## src/rtl/fetch_unit_pkg.sv

```systemverilog
`default_nettype none
// ============================================================================
//  Module      : fetch_unit_pkg
//  Description : Shared definitions for the instruction-fetch stage:
//                FSM state encoding, default PC / legal fetch window, the
//                NOP word loaded on an address fault, and the address-fault
//                helper used when FETCH_ADEL_CHECK_EN is defined.
//  Revision    : 1.0 - initial release
// ============================================================================
package fetch_unit_pkg;

    // Fetch FSM state encoding
    localparam logic [1:0] S_REQ  = 2'd0;  // ready to issue a request
    localparam logic [1:0] S_WAIT = 2'd1;  // one request outstanding
    localparam logic [1:0] S_HOLD = 2'd2;  // response parked in skid buffer

    // Default configuration values
    localparam logic [31:0] C_PC_RESET = 32'h0000_3000;
    localparam logic [31:0] C_IM_LO    = 32'h0000_3000;
    localparam logic [31:0] C_IM_HI    = 32'h0000_6FFC;

    // Instruction word substituted for a faulting fetch
    localparam logic [31:0] C_NOP      = 32'h0000_0000;

    // Fetch address error: misaligned word or outside [lo, hi]
    function automatic logic adel_fault(
        input logic [31:0] addr,
        input logic [31:0] lo,
        input logic [31:0] hi
    );
        return (addr[1:0] != 2'b00) || (addr < lo) || (addr > hi);
    endfunction

endpackage : fetch_unit_pkg
`default_nettype wire

```

## src/rtl/fetch_unit_if_id_reg.sv

```systemverilog
`default_nettype none
// ============================================================================
//  Module      : fetch_unit_if_id_reg
//  Description : IF/ID pipeline register with a one-entry skid buffer.
//                An incoming word goes straight into IF/ID when the slot is
//                free (empty or being consumed this cycle); otherwise it is
//                parked in the buffer and moved to IF/ID when decode takes
//                the current entry. Flush empties both entries.
//  Ports       : clk, reset_n       - clock, async active-low reset
//                i_flush            - discard IF/ID and buffer contents
//                i_in_valid         - new entry offered this cycle
//                i_in_instr/pc/exc  - new entry payload
//                i_id_ready         - decode consumes IF/ID this cycle
//                o_slot_free        - IF/ID can accept a word this cycle
//                o_id_valid/instr/pc/exc - IF/ID register contents
//  Revision    : 1.0 - initial release
// ============================================================================
module fetch_unit_if_id_reg (
    input  logic        clk,
    input  logic        reset_n,
    input  logic        i_flush,
    input  logic        i_in_valid,
    input  logic [31:0] i_in_instr,
    input  logic [31:0] i_in_pc,
    input  logic        i_in_exc,
    input  logic        i_id_ready,
    output logic        o_slot_free,
    output logic        o_id_valid,
    output logic [31:0] o_id_instr,
    output logic [31:0] o_id_pc,
    output logic        o_id_exc
);

    logic        r_id_valid;
    logic [31:0] r_id_instr;
    logic [31:0] r_id_pc;
    logic        r_id_exc;

    logic        r_buf_valid;
    logic [31:0] r_buf_instr;
    logic [31:0] r_buf_pc;
    logic        r_buf_exc;

    assign o_slot_free = !r_id_valid || i_id_ready;

    always_ff @(posedge clk or negedge reset_n) begin
        if (!reset_n) begin
            r_id_valid  <= 1'b0;
            r_id_instr  <= 32'h0;
            r_id_pc     <= 32'h0;
            r_id_exc    <= 1'b0;
            r_buf_valid <= 1'b0;
            r_buf_instr <= 32'h0;
            r_buf_pc    <= 32'h0;
            r_buf_exc   <= 1'b0;
        end else if (i_flush) begin
            r_id_valid  <= 1'b0;
            r_buf_valid <= 1'b0;
        end else if (r_buf_valid) begin
            // The fetch FSM issues nothing while the buffer is occupied,
            // so only the drain path needs handling here.
            if (i_id_ready) begin
                r_id_valid  <= 1'b1;
                r_id_instr  <= r_buf_instr;
                r_id_pc     <= r_buf_pc;
                r_id_exc    <= r_buf_exc;
                r_buf_valid <= 1'b0;
            end
        end else if (i_in_valid) begin
            if (o_slot_free) begin
                r_id_valid <= 1'b1;
                r_id_instr <= i_in_instr;
                r_id_pc    <= i_in_pc;
                r_id_exc   <= i_in_exc;
            end else begin
                r_buf_valid <= 1'b1;
                r_buf_instr <= i_in_instr;
                r_buf_pc    <= i_in_pc;
                r_buf_exc   <= i_in_exc;
            end
        end else if (i_id_ready) begin
            r_id_valid <= 1'b0;
        end
    end

    assign o_id_valid = r_id_valid;
    assign o_id_instr = r_id_instr;
    assign o_id_pc    = r_id_pc;
    assign o_id_exc   = r_id_exc;

endmodule : fetch_unit_if_id_reg
`default_nettype wire

```

## src/rtl/fetch_unit.sv

```systemverilog
`default_nettype none
// ============================================================================
//  Module      : fetch_unit
//  Description : Instruction-fetch stage. Owns the PC register, issues one
//                outstanding read at a time to instruction memory, and
//                hands {instr, pc} to decode through a valid/ready IF/ID
//                register. Flush redirects the PC; a response belonging to
//                a request that was in flight at flush time is dropped.
//                Optional address-error check: define FETCH_ADEL_CHECK_EN
//                to turn misaligned / out-of-window fetches into a NOP with
//                id_exc=1 instead of a memory request (IM_LO / IM_HI exist
//                only in that build).
//  Ports       : clk, reset_n             - clock, async active-low reset
//                npc / pc                 - next PC in, current PC out
//                flush, flush_target      - redirect request and new PC
//                imem_req/addr/rvalid/rdata - instruction memory interface
//                id_valid/ready/instr/pc/exc - IF/ID handshake and payload
//  Revision    : 1.0 - initial release
// ============================================================================
module fetch_unit
    import fetch_unit_pkg::*;
#(
    parameter logic [31:0] PC_RESET = C_PC_RESET
`ifdef FETCH_ADEL_CHECK_EN
    ,
    parameter logic [31:0] IM_LO    = C_IM_LO,
    parameter logic [31:0] IM_HI    = C_IM_HI
`endif
) (
    input  logic        clk,
    input  logic        reset_n,
    input  logic [31:0] npc,
    output logic [31:0] pc,
    input  logic        flush,
    input  logic [31:0] flush_target,
    output logic        imem_req,
    output logic [31:0] imem_addr,
    input  logic        imem_rvalid,
    input  logic [31:0] imem_rdata,
    output logic        id_valid,
    input  logic        id_ready,
    output logic [31:0] id_instr,
    output logic [31:0] id_pc,
    output logic        id_exc
);

    logic [1:0]  r_state;
    logic [31:0] r_pc;
    logic        r_drop;     // a stale response is still owed by memory
    logic        r_run;      // low from reset until the first clock edge

    logic        w_slot_free;
    logic        w_addr_bad;
    logic        w_req_ok;
    logic        w_issue;
    logic        w_adel_load;
    logic        w_accept;
    logic        w_in_valid;
    logic [31:0] w_in_instr;

`ifdef FETCH_ADEL_CHECK_EN
    assign w_addr_bad = adel_fault(r_pc, IM_LO, IM_HI);
`else
    assign w_addr_bad = 1'b0;
`endif

    // The strobe is formed in the S_REQ cycle itself so that a 1-cycle
    // memory can sustain one instruction every two cycles. r_run keeps the
    // strobe low while reset is asserted.
    assign w_req_ok    = r_run && (r_state == S_REQ) && !r_drop && w_slot_free;
    assign w_issue     = w_req_ok && !w_addr_bad;
    assign w_adel_load = w_req_ok && w_addr_bad;

    // Only S_WAIT listens to rvalid; anything arriving in S_REQ (other than
    // the owed stale response) or S_HOLD is ignored.
    assign w_accept    = (r_state == S_WAIT) && imem_rvalid && !r_drop;

    assign w_in_valid  = !flush && (w_accept || w_adel_load);
    assign w_in_instr  = w_adel_load ? C_NOP : imem_rdata;

    assign imem_req    = w_issue;
    assign imem_addr   = r_pc;
    assign pc          = r_pc;

    always_ff @(posedge clk or negedge reset_n) begin
        if (!reset_n) begin
            r_state <= S_REQ;
            r_pc    <= PC_RESET;
            r_drop  <= 1'b0;
            r_run   <= 1'b0;
        end else begin
            r_run <= 1'b1;
            if (flush) begin
                r_state <= S_REQ;
                r_pc    <= flush_target;
                // Still owed a response if a request goes out now, or one
                // was already in flight and has not come back this cycle.
                r_drop  <= w_issue ||
                           (!imem_rvalid && (r_drop || (r_state == S_WAIT)));
            end else begin
                case (r_state)
                    S_REQ: begin
                        if (r_drop) begin
                            if (imem_rvalid) begin
                                r_drop <= 1'b0;
                            end
                        end else if (w_issue) begin
                            r_state <= S_WAIT;
                        end else if (w_adel_load) begin
                            r_pc <= npc;
                        end
                    end
                    S_WAIT: begin
                        if (imem_rvalid) begin
                            if (r_drop) begin
                                r_drop  <= 1'b0;
                                r_state <= S_REQ;
                            end else begin
                                r_pc    <= npc;
                                r_state <= w_slot_free ? S_REQ : S_HOLD;
                            end
                        end
                    end
                    S_HOLD: begin
                        if (id_ready) begin
                            r_state <= S_REQ;
                        end
                    end
                    default: begin
                        r_state <= S_REQ;
                    end
                endcase
            end
        end
    end

    fetch_unit_if_id_reg u_if_id (
        .clk         (clk),
        .reset_n     (reset_n),
        .i_flush     (flush),
        .i_in_valid  (w_in_valid),
        .i_in_instr  (w_in_instr),
        .i_in_pc     (r_pc),
        .i_in_exc    (w_adel_load),
        .i_id_ready  (id_ready),
        .o_slot_free (w_slot_free),
        .o_id_valid  (id_valid),
        .o_id_instr  (id_instr),
        .o_id_pc     (id_pc),
        .o_id_exc    (id_exc)
    );

endmodule : fetch_unit
`default_nettype wire
```

## config.mk

```make
export PLATFORM = asap7
export DESIGN_NAME = fetch_unit
export DESIGN_NICKNAME = d
export VERILOG_FILES = /design/src/rtl/fetch_unit_pkg.sv /design/src/rtl/fetch_unit_if_id_reg.sv /design/src/rtl/fetch_unit.sv
export SDC_FILE = /design/constraint.sdc
export NUM_CORES = 1
export LEC_CHECK = 0
export BUFFER_PORTS_ARGS = -buffer_cell BUFx2_ASAP7_75t_R
export CORE_ASPECT_RATIO = 0.8
export CORE_MARGIN = 3
export CORE_UTILIZATION = 60
export CORNER = BC
export CTS_CLUSTER_DIAMETER = 50
export CTS_CLUSTER_SIZE = 12
export DETAILED_ROUTE_END_ITERATION = 8
export MAX_ROUTING_LAYER = M5
export PLACE_DENSITY = 0.88
export SLEW_MARGIN = 0
export SYNTH_ARGS = -nofsm -noshare
export SYNTH_HDL_FRONTEND = slang
export SYNTH_SLANG_ARGS = --single-unit
```

## constraint.sdc

```tcl
# times in ps, capacitances in fF
create_clock -name clk -period 409 [get_ports clk]
set_input_delay 122.7 -clock clk [delete_from_list [all_inputs] [get_ports clk]]
set_output_delay 122.7 -clock clk [all_outputs]
set_load 5 [all_outputs]
```

### Yosys cells after proc, flatten, opt, wreduce, memory -nomap -nowiden

Index checks and enable logic that the tools add are counted.

* register bits: 167
* input bits: 101
* output and inout bits: 131
* word-level logic and storage cells: 90

* equal/unequal tests: 10
* multiplexer cells: 39
* bitwise logic cells: 3
* reduce and logical (&&, ||, !) cells: 27

Operators with widths (number)
* 32-bit 2-to-1 mux: 12
* 1-bit 2-to-1 mux: 18
* 3-bit inequality test (second input constant): 5
* 2-bit 2-to-1 mux: 7
* 4-bit AND reduction: 3
* 2-bit nonzero test: 4
* 1-bit logical AND: 7
* 2-bit case mux with 3 select lines: 1
* 3-bit AND reduction: 2
* 3-bit nonzero test: 2
* 1-bit zero test: 4
* 2-bit inequality test (second input constant): 2
* 4-bit inequality test (second input constant): 1
* 1-bit logical OR: 3
* 1-bit NOT: 3
* 2-bit by 1-bit equality test with 1-bit output (second input constant): 1
* 2-bit equality test (second input constant): 1
* 2-bit zero test: 1
* 1-bit case mux with 2 select lines: 1
* 2-bit AND reduction: 1

### Depth between registers and ports, before layout

Gate-level depths: netlist of the first run.

* word-level depth: 8
* gate-level depth with buffers: 7
* gate-level depth less buffers: 4

### By module

Synthesis of the first run repeated with hierarchy kept, for this count alone.

* cells, all modules: 845
* area total of the unflattened synthesis: 123.172 um^2

By module, submodules not included
* fetch_unit_if_id_reg: times used 1, cells an instance 581, area each 90.469 um^2, sequential area each 50.039 um^2
* fetch_unit: times used 1, cells an instance 264, area each 32.703 um^2, sequential area each 13.647 um^2

### Least setup slack after synthesis of the first run

Ideal clock, no wire load.

* path type: input-to-output
* from: input id_ready
* to: output imem_req
* arrival: 186.4 ps
* required time: 286.3 ps
* setup slack: 99.9 ps
* cell stages on the path: 3
* buffers on the path: 1
* path through: BUFx4f > OA211x2 > AND3x1

* cells in the longest elaborated chain, start to end: 2

Ends and longest elaborated chain
* from (decl): RTL line fetch_unit.sv:41 `input logic id_ready,`
* 1-bit logical OR: RTL line fetch_unit_if_id_reg.sv:44 `assign o_slot_free = !r_id_valid || i_id_ready;`
* 1-bit logical AND: RTL line fetch_unit.sv:70 `assign w_req_ok = r_run && (r_state == S_REQ) && !r_drop && w_slot_free;`
* to (decl): RTL line fetch_unit.sv:36 `output logic imem_req,`

Every way passes these cells.

### Worst setup path after layout of the first run

Same ends and word-level chain as after synthesis.

==> results by group, run 1 <==
Timing
  – Fmax: 3048 MHz
  – Hold Vio Cnt, Final: 0
  – Period Utilization, post-route: 80.21%
  – Setup_tns: 0 ps
  – Tmin final: 328.0 ps
  – Layout Skew: 3.901 ps
  – Slew @ Worst Pin: 215.2 ps
  – Pins Over Slew Limit: 0
  – RSZ-0062 raised after global routing: no
  – # setup viols final: 0
  – Max_slew headroom: 32.74%

Critical path
  – Worst reg-to-reg setup slack: 91 ps
  – End of the critical path: imem_req
  – Crit Reg-Reg Endpoint: u_if_id.o_id_instr[21]
  – Reg2Reg Depth: 4
  – Worst r2r src: u_if_id.r_buf_valid
  – Setup crit end kind: primary output
  – Crit path kind: primary input to primary output
  – CP Launch Type: primary input
  – WP data arrival: 205 ps
  – Worst-path maximum fanout: 6
  – Critical Path Start: id_ready
  – CP required: 286 ps

Global routing
  – Largest net degree at the start of global routing: 72
  – Number of global-route vias before repair: 8830
  – Tot GR Track Use: 12.30%
  – Gr ovfl total: 0
  – First-pass GRT wire length: 5175 um

Placed design
  – GP Congestion: 0.5842
  – I/O Buffers: 230
  – Post-DP HPWL: 2511 um
  – DP Area: 149.6 sq um
  – DP Cell Count: 1349

Final layout
  – Ant diodes: 0
  – Share of post-route cells with drive strength above 1: 30.77%
  – Area delta synth->final: 18.94%
  – Non-filler cells, final: 1381
  – Fin area: 155.0 sq um
  – Layout Nets: 1375

Drt
  – Residual DRC: 0
  – First-iteration detailed-routing DRC count: 348
  – Vias/cell: 7.229
  – Routed Antenna Nets: 0
  – Routed Wire Length: 3478 um
  – WL per Instance: 2.518 um
  – DRT Pass-1 Iters: 4
  – Vias: 9983

Clock tree
  – Post-CTS Setup Repair Bufs: 0
  – # hold bufs at CTS: 0
  – CTS tree: done
  – Root Buffer: BUFx4
  – H-tree depth: 4
  – Worst-path clk slew: 14 ps
  – Worst-Skew Late Latency: 64 ps
  – Post-cts resize count: 0
  – TritonCTS Buffers: 17
  – Clock buffer depth: 2
  – # clock sinks: 166

Power and ir drop
  – Leakage Power: 76.44 nW
  – VDD IR max: 8.021 mV
  – Pwr dens: 13900 nW/um^2

Floorplanning
  – Initial Util: 62.57%
  – # rows: 47
  – Chip Width: 22.48 um
  – Die height: 19.18 um
  – Die ar.: 431.2 sq um
  – Io pins: 232
  – Core Area: 208.3 sq um

Logic synthesis
  – Synth warnings: 1
  – Post-synthesis xor/xnor area fraction: 0%
  – Syn_area_per_cell: 0.1375 sq um
  – Post-synthesis sequential area ratio: 48.28%
  – Count of cell types in the netlist: 30
  – Yosys reg bits: 166
  – Largest family of logic cells by synthesized area: compound AO/OA/AOI/OAI gates
  – Compound-Gate Fraction of Synth Area: 24.07%
  – Area of the mapped netlist: 130.3 sq um
  – Simple-gate share of the synthesized area: 14.72%
  – Adder-cell area share of the yosys netlist: 0%
  – Mapped Cells: 948

Flow run
  – Maxcap violations: 0

Min path
  – Hold Path Class: flop to flop

Outcome
  – Status: finished, final reports clean
==> placed cells by master (no fill, tap or decap), types with 2 or more instances in the layout <==
| cell | instances |
|---|---|
| INVx4 | 6 |
| AO21x1 | 91 |
| OR3x1 | 66 |
| OA31x2 | 2 |
| INVx1 | 165 |
| OA21x2 | 33 |
| NOR2x1 | 35 |
| DFFASRHQNx1 | 166 |
| NAND2x2 | 2 |
| AND2x2 | 34 |
| AOI21x1 | 94 |
| BUFx2 | 231 |
| BUFx6f | 3 |
| NAND2x1 | 2 |
| AO21x2 | 7 |
| OR4x1 | 32 |
| BUFx10 | 16 |
| BUFx3 | 18 |
| TIEHIx1 | 167 |
| OA211x2 | 32 |
| AO32x1 | 2 |
| INVx5 | 2 |
| AND3x1 | 34 |
| OAI21x1 | 34 |
| CKINVDCx5p33 | 3 |
==> worst max-delay path, cell delays in order <==
cell     delay, ps
BUFx2           18
OA211x2         24
AND3x1          18
BUFx2           20
==> how the worst min path moves through the flow <==
stage,slack [ps],to,cells past startpoint,from
floorplan,37,u_if_id.o_id_pc[0],1,u_if_id.o_id_pc[0]
global placement,38,u_if_id.o_id_pc[27],1,u_if_id.o_id_pc[27]
detailed placement,38,u_if_id.o_id_pc[12],1,u_if_id.o_id_pc[12]
CTS,38,u_if_id.o_id_pc[12],1,u_if_id.o_id_pc[12]
global route,39,u_if_id.o_id_pc[18],1,u_if_id.o_id_pc[18]
finish,38,u_if_id.o_id_pc[12],1,u_if_id.o_id_pc[12]
==> per-stage QoR <==
step	power [mW]	setup WS [ps]	utilization, %	hold WS (ps)
3_5_place_dp	1.654	80.58	71.80	37.98
4_1_cts	2.168	80.61	74.42	38.15
2_1_floorplan	1.413	99.90	-	36.87
5_1_grt	2.218	79.07	74.42	38.92
3_3_place_gp	1.644	81.99	71.80	37.84
6_report	2.156	80.96	74.42	37.87
==> logic make-up after synthesis <==
logic type / after synthesis
AOI/OAI and AO/OA: 295
other: 2
and+or+nand+nor: 210
buffers and inverters: 275
DFF: 166
==> report_power, final <==
part / switching (mW) / leakage [nW] / internal [mW]
logic: 0.478 / 51.6 / 0.299
registers: 0.0969 / 20.5 / 0.757
clock network: 0.257 / 4.33 / 0.268
total: 0.831 / 76.4 / 1.32
==> flip-flops by register name (all words and copies together), names as in the netlist <==
register / flops
u_if_id.o_id_instr: 32
r_drop: 1
r_state: 2
u_if_id.o_id_valid: 1
u_if_id.r_buf_pc: 32
u_if_id.r_buf_valid: 1
u_if_id.o_id_pc: 32
u_if_id.r_buf_instr: 32
r_run: 1
imem_addr: 32
==> metal layers <==
metal / global-route usage (%) / routed length (um)
M5: 4.340 / 269
M2: 20.30 / 1092
M4: 4.598 / 537
M6: - / 0
M3: 17.38 / 1579
M7: - / 0
==> cell usage after synthesis <==
library cell  instances  share of area [%]
DFFASRHQNx1         166                 48
INVx1               165                5.5
AOI21x1              94                8.4
AO21x1               91                6.1
BUFx2                67                3.7
OR3x1                66                4.4
NOR2x1               35                2.3
AND2x2               34                2.3
AND3x1               34                2.3
OAI21x1              34                3.0
OA21x2               33                2.6
OA211x2              32                2.9
OR4x1                32                2.5
BUFx3                23                1.5
BUFx4f               10               0.89
BUFx6f                8               0.89
AO21x2                7               0.55
AO32x1                2               0.18
NAND2x1               2               0.13
NAND2x2               2               0.22
OA31x2                2               0.34
AND2x4                1               0.11
AND4x1                1              0.078
AND5x1                1              0.089
BUFx12f               1               0.20
INVx2                 1              0.045
NOR2x2                1               0.11
NOR3x1                1               0.12
TIEHIx1               1              0.034
TIELOx1               1              0.034
==> final cells by class <==
cell class	instances	area [sq um]
multi-input cells	505	50.58
fillers	1083	53.29
tie cells	168	7.348
repair buffers	250	18.71
flip-flops and latches	166	62.93
clock inverters	12	1.764
clock buffers	20	3.689
inverters	166	7.275
well taps	94	2.741
(Power assumes the default switching activity.)
==> run 2, diff against run 1 <==
- ABC_AREA: unset -> 1
- CORE_UTILIZATION: 60 -> 51
- PLACE_DENSITY: 0.88 -> 0.79
- clock period: 409 -> 280 ps (I/O delays scaled with it)
==> run 2 against run 1 <==
  * Sequential share of layout area decreased by 4.0 points
  * Register-to-register slack worse by 35 ps
  * Hold slack worse by 12 ps
  * Wire length decreased by 2.2%
  * Clock power is 61% higher
  * Utilization shrank 13 points
  * Clock skew grew 1.6 ps
  * First-iteration DRC count shrank 44%
  * Largest power group is now combinational logic
==> results by group, run 2 <==
Placed design
  – I/O Buffers: 230 (unchanged)
  – Post-DP HPWL: 2631 um (+4.8%)
  – GP Congestion: 0.5757 (-1.5%)
  – DP Area: 166.3 sq um (+11%)

Timing
  – Fmax: 3714 MHz
  – # setup viols final: 0 (unchanged)
  – Period Utilization, post-route: 96.16%
  – RSZ-0062 raised after global routing: no
  – Worst hold slack: 25.83 ps (-12.04 ps)
  – Hold Vio Cnt, Final: 0 (unchanged)
  – Layout Skew: 5.537 ps (+1.636 ps)
  – Pins Over Slew Limit: 0 (unchanged)
  – Tmin final: 269.2 ps
  – Slew @ Worst Pin: 192.1 ps (-23.11 ps)
  – Setup_tns: 0 ps (unchanged)
  – Max_slew headroom: 39.96% (+7.2 points)

Floorplanning
  – Chip Width: 25.00 um (+11%)
  – Core Area: 281.5 sq um (+35%)
  – # rows: 55 (+17%)
  – Die ar.: 530.1 sq um (+23%)
  – Die height: 21.20 um (+11%)
  – Io pins: 232 (unchanged)
  – Initial Util: 52.35% (-10 points)

Logic synthesis
  – Top FF cell, synth: DFFASRHQNx1
  – Async S/R FF share, synth: 100.0% (unchanged)
  – Post-synthesis sequential area ratio: 42.71% (-5.6 points)
  – Count leader, synth: NOR2x1
  – Synth warnings: 1 (unchanged)
  – Count of cell types in the netlist: 26 (-13%)
  – Cells taking the most area after synthesis: DFFASRHQNx1 43%, NOR2x1 14%, AO21x1 11%
  – Area of the mapped netlist: 147.3 sq um (+13%)
  – Post-synth top area share: 42.71% (-5.6 points)
  – Syn_area_per_cell: 0.1384 sq um (+0.62%)
  – Yosys reg bits: 166 (unchanged)
  – Synth area leader: DFFASRHQNx1
  – Mapped Cells: 1065 (+12%)
  – Synth cell count leaders: 230 x NOR2x1, 188 x AO21x1, 166 x DFFASRHQNx1, 107 x INVx1, 68 x BUFx2

Critical path
  – Worst r2r src: u_if_id.r_buf_valid
  – CP top delay family: flip-flops
  – CP max stage cell: DFFASRHQNx1
  – CP peak stage delay: 50 ps (+27 ps)
  – Setup crit end kind: primary output
  – Buf/Inv on CP: 2 (unchanged)
  – Worst path most repeated cell: NOR2x1
  – Worst-path maximum fanout: 3 (-3)
  – Reg2Reg Depth: 5 (+1)
  – WP data arrival: 185 ps (-20 ps)
  – Worst reg-to-reg setup slack: 56 ps (-35 ps)
  – Crit path kind: flop to primary output
  – Crit Reg-Reg Endpoint: u_if_id.o_id_pc[9]
  – End of the critical path: imem_req
  – CP required: 196 ps (-90 ps)
  – CP Launch Type: flop
  – Worst path cell trace: NOR2x1 -> INVx1 -> NAND2x1 -> NOR2x1 -> BUFx2
  – WP depth: 5 (+1)
  – Critical Path Start: u_if_id.o_id_valid

Min path
  – Hold Path Class: primary input to asynchronous set/reset pin

Power and ir drop
  – Clk pwr share: 22.0% (-2.3 points)
  – P_int: 2.339 mW (+77%)
  – Leakage Power: 87.73 nW (+15%)
  – Sequential Power Share: 36.2% (-3.4 points)
  – VDD IR max: 7.780 mV (-3.0%)
  – Pwr dens: 22320 nW/um^2 (+61%)
  – Comb power frac: 41.8% (+5.8 points)
  – Switching Fraction: 39.12% (+0.57 points)
  – Net Sw Power: 1.503 mW (+81%)

Final layout
  – Share of post-route cells with drive strength above 1: 25.02% (-5.8 points)
  – Fin area: 172.1 sq um (+11%)
  – Commonest cells after routing, fill and taps aside: 231 x BUFx2, 230 x NOR2x1, 188 x AO21x1
  – Most common cell after layout, fill and taps aside: BUFx2
  – Ant diodes: 0 (unchanged)
  – Area delta synth->final: 16.80%
  – Layout Nets: 1509 (+9.7%)

Drt
  – Wire length on M3: 1496 um (-5.3%)
  – WL per Instance: 2.225 um (-12%)
  – Routed Wire Length: 3402 um (-2.2%)
  – M4 WL post-DR: 461 um (-14%)
  – DRT Pass-1 Iters: 4 (unchanged)
  – Routed Antenna Nets: 0 (unchanged)
  – Vias/cell: 6.575 (-9.0%)
  – First-iteration detailed-routing DRC count: 194 (-44%)
  – WL M2: 1250 um (+14%)
  – Residual DRC: 0 (unchanged)
  – Vias: 10050 (+0.70%)

Clock tree
  – CTS tree: done
  – # clock sinks: 166 (unchanged)
  – TritonCTS Buffers: 17 (unchanged)
  – H-tree depth: 4 (unchanged)
  – Root Buffer: BUFx4
  – Worst-Skew Late Latency: 66 ps (+2 ps)
  – Clock buffer depth: 2 (unchanged)
  – Worst-path clk slew: 12 ps (about the same)

Outcome
  – Status: finished, final reports clean

Global routing
  – Gr ovfl total: 0 (unchanged)
  – Number of global-route vias before repair: 9020 (+2.2%)
  – First-pass GRT wire length: 5180 um (about the same)
  – Tot GR Track Use: 9.977% (-2.3 points)
  – Largest net degree at the start of global routing: 105 (+46%)

Flow run
  – Maxcap violations: 0 (unchanged)
run 2: cell count changes after synthesis, moves of 31 or more:
| cell | change |
|---|---|
| OA211x2 | -32 |
| OA21x2 | -31 |
| OR4x1 | -32 |
| OR3x1 | -66 |
| AO21x1 | +97 |
| INVx1 | -58 |
| NOR2x1 | +195 |
| AND3x1 | -33 |
| NAND3x1 | +65 |
| NAND2x1 | +65 |
run 2: what timing repair did:
item,CTS,global route
hold buffers,0,0
pin swaps,0,1
setup buffers,2,3
endpoints found under the setup margin,1,1
gates resized for setup,0,0
run 2: how the worst min path moves through the flow:
stage	endpoint	slack (ps)	cells past startpoint
after floorplan	u_if_id.r_buf_instr[0]	45	2
after global placement	u_if_id.r_buf_instr[1]	46	2
after detailed placement	u_if_id.r_buf_instr[10]	46	2
after CTS	u_if_id.o_id_instr[13]	28	1
after global routing	u_if_id.o_id_instr[13]	24	1
final	u_if_id.o_id_instr[12]	26	1
run 2: power groups by stage:
stage | Sequential, mW | Clock [mW] | Combinational, mW
after floorplan | 1.40 | 0 | 1.23
final | 1.39 | 0.845 | 1.61
after detailed placement | 1.42 | 0 | 1.62
after global routing | 1.40 | 0.884 | 1.69
after CTS | 1.39 | 0.854 | 1.63
after global placement | 1.41 | 0 | 1.60
run 2: final cells by class:
| cell class | count | area, sq um |
|---|---|---|
| clock inverters | 4 | 0.3645 |
| tie cells | 168 | 7.348 |
| multi-input cells | 675 | 66.79 |
| well taps | 110 | 3.208 |
| inverters | 111 | 4.957 |
| fillers | 1526 | 109.4 |
| flip-flops and latches | 166 | 62.93 |
| repair buffers | 269 | 21.48 |
| clock buffers | 26 | 5.030 |
run 2: through the flow:
step / utilization [%] / total power, mW / std cells / setup WS (ps)
floorplan: - / 2.635 / 1231 / 59.68
global placement: 59.07 / 3.013 / 1494 / 19.36
detailed placement: 59.07 / 3.035 / 1494 / 19.82
CTS: 61.05 / 3.878 / 1526 / 0.5855
global route: 61.14 / 3.980 / 1529 / 0.8086
finish: 61.14 / 3.842 / 1529 / 10.76
run 2: logic make-up after synthesis:
group | Yosys count | synth area share (%)
DFF | 166 | 42.71
and+or+nand+nor | 408 | 27.83
buffers and inverters | 222 | 12.03
other | 2 | 0.05937
AOI/OAI and AO/OA | 267 | 17.37
run 2: metal layers:
metal	global-route usage, %	vias to the layer above	part of all wire [%]
M2	16.80	5475	37
M5	2.926	0	5.7
M4	4.515	147	14
M3	13.67	600	44
M1	-	3831	-
M6	-	0	0
M7	-	-	0
run 2: worst register-to-register path, stage by stage (launching register included):
cell,delay [ps]
DFFASRHQNx1,63
BUFx6f,38
NOR2x1,73
AO21x1,16
NOR2x1,10
NOR2x1,9
==> run 3, diff against run 2 <==
- CORE_UTILIZATION: 51 -> 61
- PLACE_DENSITY: 0.79 -> 0.88
- SETUP_SLACK_MARGIN: unset -> 50.0
- SYNTH_HIERARCHICAL: unset -> 1
- SYNTH_MINIMUM_KEEP_SIZE: unset -> 0
- clock period: 280 -> 312 ps (I/O delays scaled with it)
==> run 3 against run 2 <==
  * Clock power is 16% lower
  * Cell count rose by 0.92%
  * Total power down 22%
  * Critical endpoint unchanged
  * Largest cell class unchanged
  * Utilization rose by 13 points
  * Flip-flop and latch count grew 2
  * Highest routed layer unchanged
  * Wire length is 5.2% higher
  * Hold slack improved by 5.7 ps
  * Die area decreased by 10%
==> results by group, run 3 <==
Outcome
  – Status: finished, final reports clean

Global routing
  – Tot GR Track Use: 11.85% (+1.9 points)
  – Largest net degree at the start of global routing: 77 (-27%)
  – Gr ovfl total: 0 (unchanged)
  – Number of global-route vias before repair: 9562 (+6.0%)
  – First-pass GRT wire length: 5548 um (+7.1%)

Critical path
  – CP max stage cell: DFFASRHQNx1
  – Crit path kind: flop to primary output
  – WP data arrival: 174 ps (-12 ps)
  – CP top delay family: flip-flops
  – Worst path most repeated cell: NOR2x2
  – CP Launch Type: flop
  – Worst path cell trace: NOR2x2 -> INVx3 -> NAND2x2 -> NOR2x2 -> BUFx6f
  – Buf/Inv on CP: 2 (unchanged)
  – Worst-path maximum fanout: 2 (-1)
  – CP peak stage delay: 50 ps (about the same)
  – Setup crit end kind: primary output
  – CP required: 218 ps (+22 ps)

Final layout
  – Most common cell after layout, fill and taps aside: OAI21x1
  – Ant diodes: 0 (unchanged)
  – Layout Nets: 1529 (+1.3%)
  – Multi-input gate area: 70.28 sq um (+5.2%)
  – Register area: 63.69 sq um (+1.2%)
  – Area delta synth->final: 18.31%
  – Fillers: 1185 (-22%)
  – Share of post-route cells with drive strength above 1: 30.88% (+5.9 points)
  – Commonest cells after routing, fill and taps aside: 234 x OAI21x1, 231 x BUFx2, 175 x INVx1

Logic synthesis
  – Count of cell types in the netlist: 23 (-12%)
  – Post-synth top area share: 42.00% (-0.71 points)
  – Synth area leader: DFFASRHQNx1
  – Cells taking the most area after synthesis: DFFASRHQNx1 42%, OAI21x1 18%, NAND2x1 8.4%
  – Syn_area_per_cell: 0.1402 sq um (+1.3%)
  – Mapped Cells: 1082 (+1.6%)
  – Synth cell count leaders: 234 x OAI21x1, 177 x INVx1, 168 x DFFASRHQNx1, 146 x NAND2x1, 70 x BUFx2
  – Count leader, synth: OAI21x1
  – Synth warnings: 33 (+32)
  – Async S/R FF share, synth: 100.0% (unchanged)
  – Top FF cell, synth: DFFASRHQNx1
  – Area of the mapped netlist: 151.6 sq um (+2.9%)
  – Post-synthesis sequential area ratio: 42.00% (-0.71 points)
  – Yosys reg bits: 168 (+1.2%)

Drt
  – M4 WL post-DR: 421 um (-8.7%)
  – Routed Wire Length: 3580 um (+5.2%)
  – WL per Instance: 2.320 um (+4.3%)
  – WL M2: 1177 um (-5.8%)
  – Vias/cell: 6.773 (+3.0%)
  – Routed Antenna Nets: 0 (unchanged)
  – Vias: 10450 (+3.9%)
  – Residual DRC: 0 (unchanged)
  – DRT Pass-1 Iters: 6 (+2)
  – First-iteration detailed-routing DRC count: 228 (+18%)
  – Wire length on M3: 1753 um (+17%)

Flow run
  – Maxcap violations: 0 (unchanged)

Placed design
  – Post-DP HPWL: 2672 um (+1.6%)
  – Pre-CTS worst setup slack: 27.26 ps (+7.441 ps)
  – GP Congestion: 0.5844 (+1.5%)
  – I/O Buffers: 231 (+0.43%)

Power and ir drop
  – Leakage Power: 85.97 nW (-2.0%)
  – Final Power: 3.014 mW (-22%)
  – Clk pwr share: 23.7% (+1.7 points)
  – Switching Fraction: 44.50% (+5.4 points)
  – Sequential Power Share: 31.1% (-5.1 points)
  – Comb power frac: 45.2% (+3.4 points)
  – VDD IR max: 4.912 mV (-37%)
  – P_int: 1.673 mW (-28%)
  – Pwr dens: 16800 nW/um^2 (-25%)
  – Net Sw Power: 1.341 mW (-11%)

Clock tree
  – Clock buffer depth: 2 (unchanged)
  – CTS tree: done
  – Root Buffer: BUFx4
  – Worst-Skew Late Latency: 64 ps (-2 ps)
  – H-tree depth: 4 (unchanged)
  – TritonCTS Buffers: 17 (unchanged)
  – # hold bufs at CTS: 0 (unchanged)
  – # clock sinks: 168 (+1.2%)
  – Worst-path clk slew: 16 ps (+4 ps)

Floorplanning
  – Io pins: 232 (unchanged)
  – Initial Util: 62.56% (+10 points)
  – Core Area: 242.4 sq um (-14%)
  – Chip Width: 23.63 um (-5.5%)
  – # rows: 51 (-7.3%)
  – Die height: 20.10 um (-5.2%)
  – Die ar.: 475.0 sq um (-10%)

Timing
  – Layout Skew: 6.173 ps (+0.6357 ps)
  – Pins Over Slew Limit: 0 (unchanged)
  – Worst hold slack: 31.51 ps (+5.689 ps)
  – Max_slew headroom: 41.04% (+1.1 points)
  – Final worst setup slack: 44.82 ps (+34.06 ps)
  – Fmax: 3743 MHz
  – # setup viols final: 0 (unchanged)
  – Tmin final: 267.2 ps
  – Setup_tns: 0 ps (unchanged)
  – Slew @ Worst Pin: 188.7 ps (-3.469 ps)
  – RSZ-0062 raised after global routing: yes
  – Period Utilization, post-route: 85.64%
  – Hold Vio Cnt, Final: 0 (unchanged)

Min path
  – Hold Path Class: primary input to asynchronous set/reset pin
==> run 3: through the flow <==
| step | instances | cell area, sq um | utilization, % |
|---|---|---|---|
| 2_1_floorplan | 1250 | 161.4 | - |
| 3_3_place_gp | 1501 | 172.9 | 71.33 |
| 3_5_place_dp | 1501 | 172.9 | 71.33 |
| 4_1_cts | 1540 | 179.2 | 73.91 |
| 5_1_grt | 1543 | 179.4 | 74.02 |
| 6_report | 1543 | 179.4 | 74.02 |
==> run 3: area by class of cell <==
type / count / area share [%]
multi-input combinational: 620 / 39.17
tie: 171 / 4.169
timing repair buffer: 271 / 11.97
clock buffer: 20 / 2.056
tap: 102 / 1.658
inverter: 179 / 4.437
clock inverter: 12 / 1.048
sequential: 168 / 35.49
==> run 3: path summary, 6_finish.rpt <==
| kind | from | end | slack [ps] | depth (start not counted) |
|---|---|---|---|---|
| max in group asynchronous | reset_n | u_if_id/o_id_valid | 186 | 2 |
| min in group clk | npc[8] | imem_addr[8] | 41 | 3 |
| setup reg to reg | r_state[0] | u_if_id/r_buf_instr[2] | 54 | 9 |
| setup / recovery | u_if_id/o_id_valid | imem_req | 45 | 5 |
| hold / removal | reset_n | imem_addr[11] | 32 | 1 |
| hold reg to reg | u_if_id/o_id_pc[4] | u_if_id/o_id_pc[4] | 44 | 3 |
==> run 3: routing by layer <==
layer	GRT usage [%]	vias up	part of all wire [%]
M5	3.389	0	6.3
M6	-	0	0
M1	-	3890	-
M3	18.47	747	49
M4	3.463	172	12
M7	-	-	0
M2	19.09	5641	33
==> run 3: logic make-up after synthesis <==
group           synth area share, %
compound gates                25.35
buf+inv                       11.94
simple gates                  20.62
flops                         42.00
other cells                 0.08653
==> run 3: timing repair <==
item,4_1_cts,5_1_grt
pin swaps,2,3
endpoints found under the setup margin,1,17
cloned,0,0
setup buffers,7,3
gates resized for setup,3,0
hold endpoints to repair,0,0
==> run 3: power by group through the flow <==
stage	clock [mW]	combinational (mW)	sequential, mW
5_1_grt	0.739	1.43	0.945
6_report	0.713	1.36	0.938
3_3_place_gp	0	1.35	0.954
3_5_place_dp	0	1.37	0.959
2_1_floorplan	0	1.04	0.949
4_1_cts	0.714	1.38	0.940
